==> src/rtl/spi_transaction_scheduler.sv <==
// spi_transaction_scheduler: round-robin sharing of one SPI controller among clients.
// Optional WAIT timeout enabled by defining SPI_SCHED_TIMEOUT_EN.

package spi_sched_pkg;

    typedef enum logic [2:0] {
        SPI_STATUS       = 3'd0,
        SPI_SLAVE_SELECT = 3'd1,
        SPI_EVENT        = 3'd2,
        SPI_TX_BUFFER    = 3'd3,
        SPI_RX_BUFFER    = 3'd4
    } spi_registers_t;

endpackage

module spi_transaction_scheduler
    import spi_sched_pkg::*;
#(
    parameter int REQUESTERS = 4,
    parameter int SLAVES     = 1,
    parameter int MAX_BURST  = 16
) (
    input  logic                                clk_i,
    input  logic                                rst_n_i,
    input  logic [REQUESTERS-1:0]               req_valid_i,
    input  logic [REQUESTERS-1:0][SLAVES-1:0]   req_slave_i,
    input  logic [REQUESTERS-1:0][4:0]          req_length_i,
    output logic [REQUESTERS-1:0]               req_ready_o,
    input  logic [REQUESTERS-1:0][7:0]          tx_data_i,
    input  logic [REQUESTERS-1:0]               tx_valid_i,
    output logic [REQUESTERS-1:0]               tx_ready_o,
    output logic [7:0]                          rx_data_o,
    output logic [REQUESTERS-1:0]               rx_valid_o,
    output logic [REQUESTERS-1:0]               done_o,
    output logic                                error_o,
    output logic                                write_o,
    output spi_registers_t                      write_address_o,
    output logic [31:0]                         write_data_o,
    output logic [3:0]                          write_strobe_o,
    input  logic                                write_error_i,
    output logic                                read_o,
    output spi_registers_t                      read_address_o,
    input  logic [31:0]                         read_data_i,
    input  logic                                read_error_i,
    input  logic                                interrupt_i
);

    localparam int PW = (REQUESTERS > 1) ? $clog2(REQUESTERS) : 1;

    localparam logic [2:0] S_IDLE     = 3'd0;
    localparam logic [2:0] S_SELECT   = 3'd1;
    localparam logic [2:0] S_LOAD     = 3'd2;
    localparam logic [2:0] S_WAIT     = 3'd3;
    localparam logic [2:0] S_CLEAR    = 3'd4;
    localparam logic [2:0] S_DRAIN    = 3'd5;
    localparam logic [2:0] S_DESELECT = 3'd6;
    localparam logic [2:0] S_DONE     = 3'd7;

`ifdef SPI_SCHED_TIMEOUT_EN
    localparam logic [15:0] TIMEOUT_CYCLES = 16'hFFFF;
    logic [15:0] tmo_q, tmo_d;
`endif

    logic [2:0]            state_q, state_d;
    logic [PW-1:0]         ptr_q, ptr_d;
    logic [PW-1:0]         owner_q, owner_d;
    logic [SLAVES-1:0]     slave_q, slave_d;
    logic [4:0]            len_q, len_d;
    logic [4:0]            cnt_q, cnt_d;
    logic                  err_q, err_d;
    logic                  rx_pend_q, rx_pend_d;

    logic                  win_found;
    logic [PW-1:0]         win_idx;
    logic [SLAVES-1:0]     sel_slave;
    logic [4:0]            sel_len;
    logic                  slave_ok;
    logic                  req_ok;
    logic [REQUESTERS-1:0] own_oh;
    logic                  unused_rd;

    assign unused_rd = ^read_data_i[31:8];
    assign own_oh    = REQUESTERS'(1) << owner_q;
    assign write_strobe_o = '1;
    assign rx_valid_o = rx_pend_q ? own_oh : '0;
    assign rx_data_o  = rx_pend_q ? read_data_i[7:0] : 8'h00;

    // Round-robin search: first requester at or after the pointer, wrapping.
    always_comb begin
        int k;
        logic [PW-1:0] kk;
        win_found = 1'b0;
        win_idx   = '0;
        k         = 0;
        kk        = '0;
        for (int i = 0; i < REQUESTERS; i++) begin
            k = int'(ptr_q) + i;
            if (k >= REQUESTERS) begin
                k = k - REQUESTERS;
            end
            kk = PW'(k);
            if (!win_found && req_valid_i[kk]) begin
                win_found = 1'b1;
                win_idx   = kk;
            end
        end
    end

    // Validate the winning request before any SPI access is made.
    always_comb begin
        sel_slave = req_slave_i[win_idx];
        sel_len   = req_length_i[win_idx];
        slave_ok  = (sel_slave != '0) &&
                    ((sel_slave & (sel_slave - SLAVES'(1))) == '0);
        req_ok    = slave_ok && (sel_len != 5'd0) &&
                    (sel_len <= 5'(MAX_BURST));
    end

    // Transaction sequencer and SPI register port drive.
    always_comb begin
        state_d   = state_q;
        ptr_d     = ptr_q;
        owner_d   = owner_q;
        slave_d   = slave_q;
        len_d     = len_q;
        cnt_d     = cnt_q;
        err_d     = err_q;
        rx_pend_d = 1'b0;
`ifdef SPI_SCHED_TIMEOUT_EN
        tmo_d     = 16'd0;
`endif
        req_ready_o     = '0;
        tx_ready_o      = '0;
        done_o          = '0;
        error_o         = 1'b0;
        write_o         = 1'b0;
        write_address_o = SPI_STATUS;
        write_data_o    = 32'h0;
        read_o          = 1'b0;
        read_address_o  = SPI_STATUS;

        unique case (state_q)
            S_IDLE: begin
                if (win_found && rst_n_i) begin
                    req_ready_o[win_idx] = 1'b1;
                    owner_d = win_idx;
                    slave_d = sel_slave;
                    len_d   = sel_len;
                    cnt_d   = 5'd0;
                    err_d   = !req_ok;
                    state_d = req_ok ? S_SELECT : S_DONE;
                end
            end
            S_SELECT: begin
                write_o         = 1'b1;
                write_address_o = SPI_SLAVE_SELECT;
                write_data_o    = 32'(slave_q);
                if (write_error_i) begin
                    err_d   = 1'b1;
                    state_d = S_DESELECT;
                end else begin
                    state_d = S_LOAD;
                end
            end
            S_LOAD: begin
                if (tx_valid_i[owner_q]) begin
                    write_o         = 1'b1;
                    write_address_o = SPI_TX_BUFFER;
                    write_data_o    = {24'h0, tx_data_i[owner_q]};
                    tx_ready_o      = own_oh;
                    cnt_d           = cnt_q + 5'd1;
                    if (write_error_i) begin
                        err_d   = 1'b1;
                        state_d = S_DESELECT;
                    end else if (cnt_d == len_q) begin
                        cnt_d   = 5'd0;
                        state_d = S_WAIT;
                    end
                end
            end
            S_WAIT: begin
`ifdef SPI_SCHED_TIMEOUT_EN
                tmo_d = tmo_q + 16'd1;
                if (interrupt_i) begin
                    state_d = S_CLEAR;
                end else if (tmo_q == TIMEOUT_CYCLES - 16'd1) begin
                    err_d   = 1'b1;
                    state_d = S_DESELECT;
                end
`else
                if (interrupt_i) begin
                    state_d = S_CLEAR;
                end
`endif
            end
            S_CLEAR: begin
                write_o         = 1'b1;
                write_address_o = SPI_EVENT;
                cnt_d           = 5'd0;
                if (write_error_i) begin
                    err_d   = 1'b1;
                    state_d = S_DESELECT;
                end else begin
                    state_d = S_DRAIN;
                end
            end
            S_DRAIN: begin
                read_o         = 1'b1;
                read_address_o = SPI_RX_BUFFER;
                if (read_error_i) begin
                    err_d   = 1'b1;
                    state_d = S_DESELECT;
                end else begin
                    rx_pend_d = 1'b1;
                    cnt_d     = cnt_q + 5'd1;
                    if (cnt_d == len_q) begin
                        state_d = S_DESELECT;
                    end
                end
            end
            S_DESELECT: begin
                write_o         = 1'b1;
                write_address_o = SPI_SLAVE_SELECT;
                if (write_error_i) begin
                    err_d = 1'b1;
                end
                state_d = S_DONE;
            end
            S_DONE: begin
                done_o  = own_oh;
                error_o = err_q;
                ptr_d   = (owner_q == PW'(REQUESTERS - 1)) ?
                          '0 : owner_q + PW'(1);
                state_d = S_IDLE;
            end
            default: begin
                state_d = S_IDLE;
            end
        endcase
    end

    // State registers; reset drops straight to IDLE without a deselect.
    always_ff @(posedge clk_i) begin
        if (!rst_n_i) begin
            state_q   <= S_IDLE;
            ptr_q     <= '0;
            owner_q   <= '0;
            slave_q   <= '0;
            len_q     <= 5'd0;
            cnt_q     <= 5'd0;
            err_q     <= 1'b0;
            rx_pend_q <= 1'b0;
`ifdef SPI_SCHED_TIMEOUT_EN
            tmo_q     <= 16'd0;
`endif
        end else begin
            state_q   <= state_d;
            ptr_q     <= ptr_d;
            owner_q   <= owner_d;
            slave_q   <= slave_d;
            len_q     <= len_d;
            cnt_q     <= cnt_d;
            err_q     <= err_d;
            rx_pend_q <= rx_pend_d;
`ifdef SPI_SCHED_TIMEOUT_EN
            tmo_q     <= tmo_d;
`endif
        end
    end

endmodule

==> config.mk <==
export PLATFORM = asap7
export DESIGN_NAME = spi_transaction_scheduler
export DESIGN_NICKNAME = d
export VERILOG_FILES = /design/src/rtl/spi_transaction_scheduler.sv
export SDC_FILE = /design/constraint.sdc
export NUM_CORES = 1
export LEC_CHECK = 0
export BUFFER_PORTS_ARGS = -buffer_cell BUFx4_ASAP7_75t_R
export CORE_ASPECT_RATIO = 1.5
export CORE_MARGIN = 2.5
export CORE_UTILIZATION = 29
export CORNER = TC
export CTS_CLUSTER_SIZE = 8
export DETAILED_ROUTE_END_ITERATION = 12
export GPL_ROUTABILITY_DRIVEN = 0
export MAX_ROUTING_LAYER = M5
export RECOVER_POWER = 50
export SYNTH_ARGS = -nofsm -noshare
export SYNTH_HDL_FRONTEND = slang
export SYNTH_SLANG_ARGS = --single-unit
==> constraint.sdc <==
# times in ps, capacitances in fF
create_clock -name clk_i -period 370 [get_ports clk_i]
set_clock_uncertainty 20 [all_clocks]
set_input_delay 92.5 -clock clk_i [delete_from_list [all_inputs] [get_ports clk_i]]
set_output_delay 92.5 -clock clk_i [all_outputs]
set_load 1 [all_outputs]
# [Yosys cells after proc, flatten, opt, wreduce, memory -nomap -nowiden]
# Index checks and enable logic that the tools add are counted.
[op_classes] add_sub_neg=10 magnitude_cmp=12 eq_ne=16 shifts=1 mux=70 bitwise=2 n_reduce_logical=23
[op_table] op="2-to-1 mux 3 bit" count=10
[op_table] op="2-to-1 mux 5 bit" count=6
[op_table] op="2-to-1 mux 4 bit" count=6
[op_table] op="2-to-1 mux 8 bit" count=3
[op_table] op="case mux 3 bit (8 select lines)" count=1
[op_table] op="2-to-1 mux 2 bit" count=11
[op_table] op="case mux 5 bit (4 select lines)" count=1
[op_table] op="2-to-1 mux 1 bit" count=19
[op_table] op="less-than comparator 2 x 3 -> 1 bit (second input constant)" count=6
[op_table] op="binary-select mux 8 bit (select 2 bit)" count=1
[op_table] op="case mux 8 bit (2 select lines)" count=1
[op_table] op="binary-select mux 1 bit (select 2 bit)" count=6
[op_table] op="equality test 3 bit (second input constant)" count=4
[op_table] op="binary-select mux 5 bit (select 2 bit)" count=1
[op_table] op="!= test 2 bit (second input constant)" count=5
[op_table] op=">= comparator 3 bit (second input constant)" count=3
[op_table] op="logical AND 1 bit" count=8
[op_table] op="AND reduction 4 bit" count=2
[op_table] op="nonzero test 4 bit" count=2
[op_table] op="subtractor 2 x 1 -> 2 bit (second input constant)" count=4
[op_table] op="adder 2 x 2 -> 3 bit (second input constant)" count=2
[op_table] op="equality test 3 x 2 -> 1 bit (second input constant)" count=2
[op_table] op="!= test 3 bit (second input constant)" count=2
[op_table] op="case mux 2 bit (3 select lines)" count=1
[op_table] op="23 further kinds" count=27
[totals] reg_bits=20 inputBits=101 out_inout_bits=69 word_cells=142

# [Logic depth before layout (Yosys ltp)]
# Gate-level depths: netlist of run 1.
[logic_depth] ltp_word=25 ltp_mapped=9 ltp_nobuf=8

# [Worst setup path before layout of run 1]
# OpenSTA, ideal clock, no wires.
[synth_timing] kind="input port to flip-flop" start="in req_valid_i[1]" end="reg err_q" setup_time_ps=20.1 arrival_ps=339.4 required_ps=329.9 path_slack_ps=-9.6 stages=9 n_path_buf=1 cell_sequence="INVx1 OA211x2 OAI21x1 BUFx3 AO211x2 AOI22x1 AOI21x1 OA31x2 OA211x2"
[synth_via] elab_chain_cells=23 elab_cells_between_ends=40 classes_between="1 x add/sub; 1 x order compare; 1 x eq/ne; 22 x mux; 2 x bitwise; 13 x reduce/logical"
[synth_rtl] item="from (decl)" line_no="25" text="input logic [REQUESTERS-1:0] req_valid_i,"
[synth_rtl] item="branches (longest 23 deep; another with binary-select mux 1 bit (select 2 bit))"
[synth_rtl] item="to (signal assigned)" line_no="263" text="err_q <= err_d;"
[synth_rtl] item="to (decl)" line_no="70" text="logic err_q, err_d;"
# Several ways; the timed one is not identified. The select of a mux whose other input is x is not followed.
# A chain may end at the register's enable or synchronous reset.

# [Worst setup path after layout of run 1]
[layout_timing] start="reg owner_q[1]" end="out write_data_o[7]"
[layout_via] elab_chain_cells=4 elab_cells_between_ends=6 classes_between="6 x mux"
[layout_rtl] item="from (decl)" line_no="66" text="logic [PW-1:0] owner_q, owner_d;"
[layout_rtl] item="from (signal assigned)" line_no="259" text="owner_q <= owner_d;"
[layout_rtl] item="binary-select mux 8 bit (select 2 bit) / binary-select mux 1 bit (select 2 bit) (equally long branches)" line_no="169, 166"
[layout_rtl] item="2-to-1 mux 8 bit (implied by the code) / 2-to-1 mux 1 bit (equally long branches)" line_no="169, 166"
[layout_rtl] item="2-to-1 mux 8 bit *" line_no="166" text="if (tx_valid_i[owner_q]) begin"
[layout_rtl] item="case mux 8 bit (2 select lines) *" line_no="142" text="unique case (state_q)"
[layout_rtl] item="to (decl)" line_no="38" text="output logic [31:0] write_data_o,"
# Every way passes the cells marked *; elsewhere a longest branch is shown, timed or not. The select of a mux whose other input is x is not followed.

==> metrics.md, run 1 <==
| Metric | Value |
|---|---|
| Outcome | finished, violations left |
| Violated checks | setup timing |
| CTS tree | built |
| IO Pins | between 150 and 200 |
| Design Area, Final | 54.1 um^2 |
| Synth Register Bits | 20 |
| CP cell instances | AND2x2, AO211x2, AND3x2, OA211x2, BUFx4 |
| Total power | ~540 uW |
| Fin. Hold Viols | 0 |
| Rows | between 40 and 50 |
| CP max stage cell | DFFHQNx2 |
| Die X | approximately 14 um |
| MaxCap Viol Count | 0 |
| Largest net degree at the start of global routing | 19 |
| # setup viols final | 21 |
| Layout Nets | between 500 and 600 |
| GRT Resource Usage Total | 7.36% |
| Clock power frac | just under 7% |
| DR pass1 iterations | 3 |
| Clock sink total | 20 |
| Register area share after synthesis | approximately 16% |
| Area after DPL | between 50 and 60 um^2 |
| Clk Latency, worst-skew pair | about 53 ps |
| Total placed cells including tap cells | 558 |
| CP required | 258 ps |
| Fin Hold WS | about 45 ps |
| Die outline height | between 15 and 20 um |
| Logic pwr share | around 73% |
| Drt initial violations | 54 |
| YS warnings | 1 |
| CP max FO | 6 |
| Vias per std cell | 5.96 |
| CP Capture Type | output pin |
| Cells after Synth | 331 |
| Inserted Clock Buffers | 3 |
| Unique masters post-synth | 33 |
| Worst path max stage delay | ~78 ps |
| HP Class | reg -> reg |
| Routed length per instance | ~2.2 um |
| Number of global-route vias before repair | 3429 |
| Final period util | 109% |
| VDD IR max | approximately 2300 uV |
| Measured slew at the worst slew-check pin | 73.6 ps |
| First-pass GRT wire length | 1.88 mm |
| Longest Clk Path Bufs | 2 |
| Fmax | roughly 2500 MHz |
| Total gr overflow | 0 |
| Sw power | 210 uW |
| Initial Util | between 30% and 40% |
| Area of the core | roughly 120 um^2 |
| RSZ-0062 raised after global routing | true |
| Worst-path clk slew | 24 ps |
| Final HPWL DP | 1.08 mm |
| WP data arrival | 290 ps |
| Total routed wirelength | 1.27 mm |
| # DRC | 0 |
| # diodes | 0 |
| Internal Power | 329 uW |
| Max-Slew Margin vs Limit | between 70% and 80% |
| Port Buf Inserts | 114 |
| Clock root buffer | BUFx4 |
| Share of total power in sequential cells | approximately 20% |
| Startpoint class of the critical path | flip-flop |
| Final min period | between 400 and 500 ps |
| Post-route ant nets | 0 |
| H-tree levels | 1 |
| Die Area | approximately 260 um^2 |
| Net Sw Frac | just under 40% |
| CTS Hold Bufs | 0 |
| Synth Area per Inst | approximately 0.11 um^2 |
| Leak | between 0.05 and 0.06 uW |
| Share of post-route cells with drive strength above 1 | approximately 60% |
| Final worst slack | -32.4 ps |
| Area Overhead vs Synth | 51.9% |
| Slew Viols, Final | 0 |
| Mapped Area | 35.6 um^2 |
| Power density over the cells | between 9000 and 10000 nW/um^2 |
| Vias | approximately 3400 |
| Number of fill cells in the layout | 645 |
| CP Class | reg -> out |
| Post-Layout Cell Count | 577 |
-- registers in the layout, summed over array words and instances (netlist names) --
name and flops:
cnt_q 5, owner_q 2, ptr_q 2, len_q 5, slave_q 1, err_q 1
state_q 3, rx_pend_q 1
-- worst paths after layout --
kind                     endpoint  slack (ps)  cells after the start        from
hold / removal           len_q[2]          45                      2    len_q[2]
hold reg to reg          len_q[2]          45                      2    len_q[2]
setup / recovery  write_data_o[7]         -32                      5  owner_q[1]
setup reg to reg            err_q          -3                      9    ptr_q[1]
-- critical path: cells and delay by family, from the launching register on --
family                 cells  cell delay, ps
DFF                        1              78
and+or+nand+nor            2              59
AOI/OAI and AO/OA          2              73
buffers and inverters      1              27
-- cell type report --
| cell class | instances | area, um^2 | share of cell area (%) |
|---|---|---|---|
| multi-input combinational | 231 | 25.4 | 46.9 |
| timing repair buffer | 170 | 17.2 | 31.9 |
| sequential | 20 | 5.85 | 10.8 |
| tap | 98 | 2.86 | 5.28 |
| tie | 31 | 1.36 | 2.51 |
| inverter | 23 | 1.05 | 1.94 |
| clock buffer | 3 | 0.306 | 0.566 |
| clock inverter | 1 | 0.0729 | 0.135 |
-- power by group through the flow --
stage / Sequential (uW) / Clock [uW] / Combinational [uW]
after global placement: 111 / 0 / 356
after CTS: 109 / 37.3 / 395
after detailed placement: 111 / 0 / 359
after floorplan: 109 / 0 / 256
final: 108 / 36.8 / 393
after global routing: 110 / 39.4 / 411
-- metrics by stage --
step	util, %	setup slack, ps	TNS [ps]
floorplan	-	-1.68	-1.68
global placement	43.2	-25.2	-394
detailed placement	43.2	-26.9	-415
CTS	45.7	-32.6	-430
global route	45.6	-40.9	-678
finish	45.6	-32.4	-453
-- cells in the final DEF, fill, tap and decap left out, drive strengths merged, types with 14 or more instances in the layout --
cell and instances:
AO21 27, AND2 35, BUF 173, DFFHQN 20
AND3 25, NAND2 16, INV 24, TIELO 27
OA211 29, OR3 14
-- synthesized netlist by cell type, drive strengths merged --
cell    instances  area, um^2
XNOR2           5       0.831
AOI22           2       0.292
AOI21           7       0.816
OA211          29        3.38
MAJ             1       0.131
OAI22           1       0.146
NAND3           1       0.160
OR3            14        1.22
OAI21          10        1.17
NAND2          16        1.40
AOI211          2       0.350
AO32            1       0.117
TIELO           1      0.0437
INV            23        1.01
AND3           24        2.10
OA21            8       0.816
XOR2            3       0.481
BUF            56        4.10
OA31            1       0.219
OR2            11       0.962
DFFHQN         20        5.83
AND2           35        3.06
AO21           27        2.36
OR5             1       0.117
TIEHI           1      0.0437
AOI221          1       0.204
NOR2           11       0.962
AND4            3       0.306
AO221           1       0.146
AO211          10        2.33
OR4             5       0.510
-- layer usage --
metal | up-vias | routed length, um | share of wire (%) | GRT usage [%]
M3 | 216 | 606 | 48 | 11.8
M6 | 0 | 0 | 0 | -
M7 | - | 0 | 0 | -
M4 | 114 | 119 | 9.4 | 2.21
M1 | 1385 | - | - | -
M5 | 0 | 185 | 15 | 4.38
M2 | 1724 | 358 | 28 | 9.28
-- cells by family (layout without fill, tap and decap cells) --
logic type / count (synthesis) / after routing / synth area share [%]
and+or+nand+nor: 121 / 122 / 30.3
AOI/OAI and AO/OA: 100 / 100 / 34.7
buffers and inverters: 79 / 197 / 14.3
DFF: 20 / 20 / 16.4
xor gates and xnor gates: 8 / 8 / 3.68
other: 2 / 31 / 0.246
adders and majority gates: 1 / 1 / 0.368
-- repair_timing --
| item | 4_1_cts | 5_1_grt |
|---|---|---|
| setup buffers | 14 | 0 |
| pin swaps | 18 | 13 |
| setup endpoints to repair | 19 | 21 |
| gates cloned | 2 | 0 |
| gates resized for setup | 40 | 4 |
No activity file was read; power rests on OpenSTA's default activity.
==> run 2, diff against run 1 <==
--- a/config.mk
+++ b/config.mk
@@ -7,13 +7,14 @@
 export LEC_CHECK = 0
 export BUFFER_PORTS_ARGS = -buffer_cell BUFx4_ASAP7_75t_R
 export CORE_ASPECT_RATIO = 1.5
-export CORE_MARGIN = 2.5
+export CORE_MARGIN = 0.5
 export CORE_UTILIZATION = 29
 export CORNER = TC
 export CTS_CLUSTER_SIZE = 8
 export DETAILED_ROUTE_END_ITERATION = 12
 export GPL_ROUTABILITY_DRIVEN = 0
 export MAX_ROUTING_LAYER = M5
+export PLACE_DENSITY = 0.65
 export RECOVER_POWER = 50
 export SYNTH_ARGS = -nofsm -noshare
 export SYNTH_HDL_FRONTEND = slang
==> run 2 against run 1 <==
  * The run still ends with setup timing unresolved
  * Clock power is essentially flat
  * First-iteration DRC count up 13%
  * Power grew 5.2%
  * Worst hold slack better by 0.40 ps
  * Wire length down 25%
  * Largest cell class unchanged
  * Highest routed layer unchanged
==> metrics.md, run 2 (same netlist as run 1, synthesis figures left out) <==
| Metric | Value |
|---|---|
| Logic pwr share | 74.4% |
| Power density over the cells | approximately 10000 nW/um^2 |
| IO Pins | 170 |
| WP data arrival | 292 ps |
| CP Class | reg -> out |
| H-tree levels | 1 |
| MaxCap Viol Count | 0 |
| Startpoint class of the critical path | flip-flop |
| Slew Viols, Final | 0 |
| VDD IR max | about 2500 uV |
| CP max FO | 4 |
| Area Overhead vs Synth | 59.1% |
| Die outline height | 14.6 um |
| Largest registers | cnt_q: 5 flops, len_q: 5 flops, state_q: 3 flops |
| Largest net degree at the start of global routing | 18 |
| Measured slew at the worst slew-check pin | ~65 ps |
| Share of post-route cells with drive strength above 1 | 62.4% |
| Area after DPL | 51.5 um^2 |
| Initial Util | around 30% |
| Area of the core | roughly 120 um^2 |
| Total placed cells including tap cells | approximately 560 |
| # setup viols final | 24 |
| CP Capture Type | output pin |
| Rows | 50 |
| # diodes | 0 |
| Final worst slack | -34.3 ps |
| Die Area | between 100 and 150 um^2 |
| Violated checks | setup timing |
| Worst-path clk slew | about 24 ps |
| Final period util | 109% |
| Net Sw Frac | a little under two fifths |
| Vias | 3547 |
| Die X | between 10 and 15 um |
| R2R Setup Slk | ~10 ps |
| Inserted Clock Buffers | 3 |
| Post-Layout Cell Count | ~600 |
| Total routed wirelength | 957 um |
| Layout Nets | 600 |
| Fmax | 2470 MHz |
| Most common cell after layout, fill and taps aside | BUFx4 |
| Leak | ~0.061 uW |
| Clock power frac | 6.5% |
| Design Area, Final | 56.7 um^2 |
| Number of global-route vias before repair | ~3400 |
| HP Class | reg -> reg |
| Fin. Hold Viols | 0 |
| Internal Power | 353 uW |
| Longest Clk Path Bufs | 2 |
| Core Util, Final | 46.8% |
| First-pass GRT wire length | 1.46 mm |
| Share of total power in sequential cells | a little under a fifth |
| DR pass1 iterations | 4 |
| Drt initial violations | approximately 60 |
| CP required | approximately 260 ps |
| Post-route ant nets | 0 |
| Max-Slew Margin vs Limit | 79.7% |
| RSZ-0062 raised after global routing | true |
| # DRC | 0 |
| Final min period | 404 ps |
| Routed length per instance | ~1.6 um |
| CTS tree | built |
| Final HPWL DP | roughly 770 um |
| Vias per std cell | a little under 6 |
| Number of fill cells in the layout | 660 |
| Most frequent cells in the layout | 100 x BUFx4, 56 x BUFx3, 31 x AND2x2 |
| GRT Resource Usage Total | under 10% |
| Clock root buffer | BUFx4 |
| Clock sink total | 20 |
| Sw power | between 200 and 250 uW |
| Dpl ws | -26.8 ps |
| Port Buf Inserts | ~110 |
| Total gr overflow | 0 |
| Clk Latency, worst-skew pair | approximately 53 ps |
| Outcome | finished, violations left |
run 2: changes by cell type in the layout (fill, tap and decap cells not counted), moves of 2 or more:
cell	previous run	this run
BUFx3	40	56
BUFx4	104	100
NOR2x2	0	4
AND2x2	33	31
AND2x4	2	4
BUFx12f	0	2
INVx1	20	17
BUFx6f	14	18
NOR2x1	11	7
run 2: path summary, 6_finish.rpt:
| kind | start | endpoint | cells past startpoint |
|---|---|---|---|
| worst max-delay path | owner_q[1] | write_data_o[0] | 7 |
| worst min-delay path | len_q[2] | len_q[2] | 2 |
| worst max register to register | ptr_q[1] | err_q | 10 |
| worst min register to register | len_q[2] | len_q[2] | 2 |
run 2: cell type report:
cell class	count	area, um^2	area share (%)
clock buffers	3	0.306	0.540
clock inverters	1	0.0729	0.129
inverters	23	1.14	2.01
multi-input cells	231	25.6	45.2
flip-flops and latches	20	5.83	10.3
well taps	100	2.92	5.14
tie cells	31	1.36	2.39
repair buffers	189	19.4	34.3
run 2: critical path, cell delays in order (launching register included):
cell and delay, ps:
DFFHQNx1 61, BUFx6f 26, AND2x4 19, AO211x2 31
NAND2x2 13, OR5x1 49, AOI21x1 16, BUFx4f 20
run 2: metrics by stage:
stage	hold slack, ps	setup TNS (ps)	power [uW]
6_report	45.3	-529	566
3_3_place_gp	45.7	-385	463
3_5_place_dp	45.6	-398	465
4_1_cts	45.9	-474	536
5_1_grt	47.6	-756	587
2_1_floorplan	41.0	-1.68	365
run 2: per-layer routing:
layer | routed length [um] | track usage, % | up-vias
M6 | 0 | - | 0
M7 | 0 | - | -
M2 | 305 | 14.6 | 1783
M3 | 489 | 16.4 | 236
M5 | 100 | 4.19 | 0
M1 | - | - | 1422
M4 | 62 | 1.27 | 106
run 2: power groups by stage:
stage	Combinational, uW	Clock (uW)	Sequential [uW]
floorplan	256	0	109
global placement	350	0	113
detailed placement	352	0	113
CTS	391	37.3	108
global route	438	39.8	109
finish	422	37.0	108
run 2: repair_timing:
item,4_1_cts,5_1_grt
hold buffers,0,0
setup endpoints to repair,24,26
pin swaps,14,20
gates cloned,0,1
gates resized for setup,25,38
setup buffers,17,14
==> run 3, diff against run 2 <==
--- a/config.mk
+++ b/config.mk
@@ -5,6 +5,7 @@
 export SDC_FILE = /design/constraint.sdc
 export NUM_CORES = 1
 export LEC_CHECK = 0
+export ABC_AREA = 1
 export BUFFER_PORTS_ARGS = -buffer_cell BUFx4_ASAP7_75t_R
 export CORE_ASPECT_RATIO = 1.5
 export CORE_MARGIN = 0.5
@@ -14,7 +15,7 @@
 export DETAILED_ROUTE_END_ITERATION = 12
 export GPL_ROUTABILITY_DRIVEN = 0
 export MAX_ROUTING_LAYER = M5
-export PLACE_DENSITY = 0.65
+export PLACE_DENSITY_LB_ADDON = 0.1
 export RECOVER_POWER = 50
 export SYNTH_ARGS = -nofsm -noshare
 export SYNTH_HDL_FRONTEND = slang
==> run 3 against run 2 <==
  * Largest cell class unchanged
  * Wire length rose by 3.7%
  * Highest routed layer unchanged
  * Via count fell by 3.3%
  * The flow still finishes with violations (setup timing)
  * Register-to-register slack got worse by 82 ps
==> metrics.md, run 3 <==
| Metric | Value |
|---|---|
| Outcome | finished, violations left |
| Violated checks | setup timing |
| CP Capture Type | output pin |
| Final worst slack | -88.7 ps |
| Unique masters post-synth | 30 |
| IO Pins | 170 |
| Fin. Hold Viols | 0 |
| Slew Viols, Final | 0 |
| Clock sink total | 20 |
| Largest registers | cnt_q: 5 flops, len_q: 5 flops, state_q: 3 flops |
| Drt initial violations | 40 |
| Fmax | roughly 2200 MHz |
| Inserted Clock Buffers | 3 |
| HP Class | reg -> reg |
| Startpoint class of the critical path | flip-flop |
| DRT M2 WL | between 300 and 400 um |
| Worst path max stage delay | 62 ps |
| Top cell type's share of synthesized area | between 15 and 20% |
| WP data arrival | between 300 and 400 ps |
| CTS Hold Bufs | 0 |
| Worst-path clk slew | between 20 and 25 ps |
| Synth Area per Inst | around 0.11 um^2 |
| Post-route ant nets | 0 |
| WL M4 | about 80 um |
| Core Util, Final | about 47% |
| Share of post-route cells with drive strength above 1 | 53.0% |
| Leak | between 0.06 and 0.07 uW |
| Clock root buffer | BUFx4 |
| Area leader, netlist | DFFHQNx1 |
| CP required | 258 ps |
| Number of global-route vias before repair | 3526 |
| Total routed wirelength | about 990 um |
| # DRC | 0 |
| Most common cell after layout, fill and taps aside | BUFx4 |
| Fin Hold WS | approximately 48 ps |
| Most frequent cells after synthesis | 47 x NOR2x1, 44 x BUFx2, 39 x NAND2x1 |
| M3 WL | 520 um |
| Max-Slew Margin vs Limit | about 77% |
| H-tree levels | 1 |
| Area of the core | around 130 um^2 |
| Number of fill cells in the layout | roughly 710 |
| Longest Clk Path Bufs | 2 |
| Routed length per instance | around 1.6 um |
| Vias per std cell | 5.36 |
| Rows | slightly above 50 |
| Ys flop type | DFFHQNx1 |
| MaxCap Viol Count | 0 |
| CP Class | reg -> out |
| Ys async rst share | 0% |
| Most frequent cell after synthesis | NOR2x1 |
| RSZ-0062 raised after global routing | true |
| Total gr overflow | 0 |
| Mapped Area | ~38 um^2 |
| CTS tree | built |
| Power density over the cells | around 10000 nW/um^2 |
| Die X | 10.4 um |
| Initial Util | between 20% and 30% |
| Largest net degree at the start of global routing | 13 |
| Largest cells by area after synthesis | DFFHQNx1 15%, NOR2x1 11%, NAND2x1 8.9% |
| First-pass GRT wire length | roughly 1.6 mm |
| Final period util | 124% |
| Most frequent cells in the layout | 99 x BUFx4, 59 x BUFx3, 40 x NOR2x1 |
| GRT Resource Usage Total | 10.3% |
| Synth Register Bits | 20 |
| YS warnings | 1 |
| Die outline height | ~15 um |
| Area Overhead vs Synth | 57.1% |
| CP max FO | 7 |
| Vias | between 3000 and 4000 |
| Clk Latency, worst-skew pair | roughly 55 ps |
| Cell repeated most along the worst path | OAI21x1 |
| Die Area | 156 um^2 |
| Final HPWL DP | between 800 and 900 um |
| Register area share after synthesis | 15.3% |
| Layout Nets | 640 |
| VDD IR max | roughly 2800 uV |
| CP max stage cell | DFFHQNx1 |
| Final min period | around 460 ps |
| DR pass1 iterations | 2 |
| # setup viols final | 40 |
| Cells after Synth | 362 |
| CP cell instances | BUFx6f, XOR2x2, OAI21x1, NAND2x1, OAI21x1, OAI21x1, BUFx6f, NAND2x2, NOR2x1, BUFx4f |
| # diodes | 0 |
| Measured slew at the worst slew-check pin | 72.8 ps |
| Port Buf Inserts | roughly 110 |
run 3: cell count changes after synthesis, moves of 12 or more:
| cell | delta |
|---|---|
| INVx1 | +12 |
| OA211x2 | -26 |
| AO22x1 | +21 |
| NAND2x1 | +23 |
| AO21x1 | -12 |
| AOI21x1 | +12 |
| NOR2x1 | +36 |
run 3: timing repair:
item | in CTS | in global routing
cloned | 2 | 0
pin swaps | 23 | 24
gates resized for setup | 64 | 5
setup buffers | 23 | 4
setup endpoints to repair | 36 | 41
run 3: path summary, 6_finish.rpt:
| path | start | to | slack (ps) | cells past startpoint |
|---|---|---|---|---|
| max | ptr_q[0] | req_ready_o[0] | -89 | 10 |
| max reg2reg | ptr_q[0] | state_q[2] | -72 | 19 |
| min | err_q | err_q | 48 | 2 |
| min reg2reg | err_q | err_q | 48 | 2 |
run 3: kinds of logic (layout without fill, tap and decap cells):
kind of cell | after synthesis | in the layout | synth area share [%]
compound gates | 97 | 97 | 29.1
xor+xnor | 11 | 11 | 4.62
buf+inv | 85 | 232 | 15.3
flops | 20 | 20 | 15.3
other cells | 2 | 31 | 0.229
simple gates | 147 | 147 | 35.5
run 3: metrics by stage:
step / setup TNS [ps] / setup WS, ps / total power [uW] / instance area (um^2) / std cells
floorplan: -295 / -63.0 / 402 / 39.6 / 391
global placement: -1174 / -78.8 / 520 / 54.7 / 608
detailed placement: -1180 / -81.3 / 520 / 54.7 / 608
CTS: -1607 / -90.3 / 621 / 59.6 / 637
global route: -2080 / -103 / 654 / 60.0 / 640
finish: -1572 / -88.7 / 627 / 60.0 / 640
run 3: routing by layer:
metal / global-route usage [%] / part of all wire, % / vias up
M4: 1.44 / 8.1 / 43
M1: - / - / 1475
M6: - / 0 / 0
M3: 17.8 / 52 / 173
M5: 2.79 / 3.7 / 0
M7: - / 0 / -
M2: 16.3 / 36 / 1740
run 3: where the power goes:
part / total [uW] / internal [uW] / switching, uW
clock: 38.1 / 15.9 / 22.2
combinational: 483 / 257 / 226
sequential: 106 / 93.0 / 12.8
total: 627 / 366 / 261
run 3: cell type report:
| type | count | area, um^2 | area share, % |
|---|---|---|---|
| clock buffers | 3 | 0.306 | 0.510 |
| clock inverters | 1 | 0.0729 | 0.121 |
| inverters | 37 | 1.81 | 3.01 |
| multi-input cells | 255 | 27.8 | 46.3 |
| flip-flops and latches | 20 | 5.83 | 9.72 |
| well taps | 102 | 2.97 | 4.96 |
| tie cells | 31 | 1.36 | 2.26 |
| repair buffers | 191 | 19.9 | 33.1 |
run 3: worst max-delay path: cells and delay by family (launching register included):
family,cells,cell delay (ps)
DFF,1,62
AOI/OAI and AO/OA,3,60
and+or+nand+nor,3,46
xor gates and xnor gates,1,45
buffers and inverters,3,76
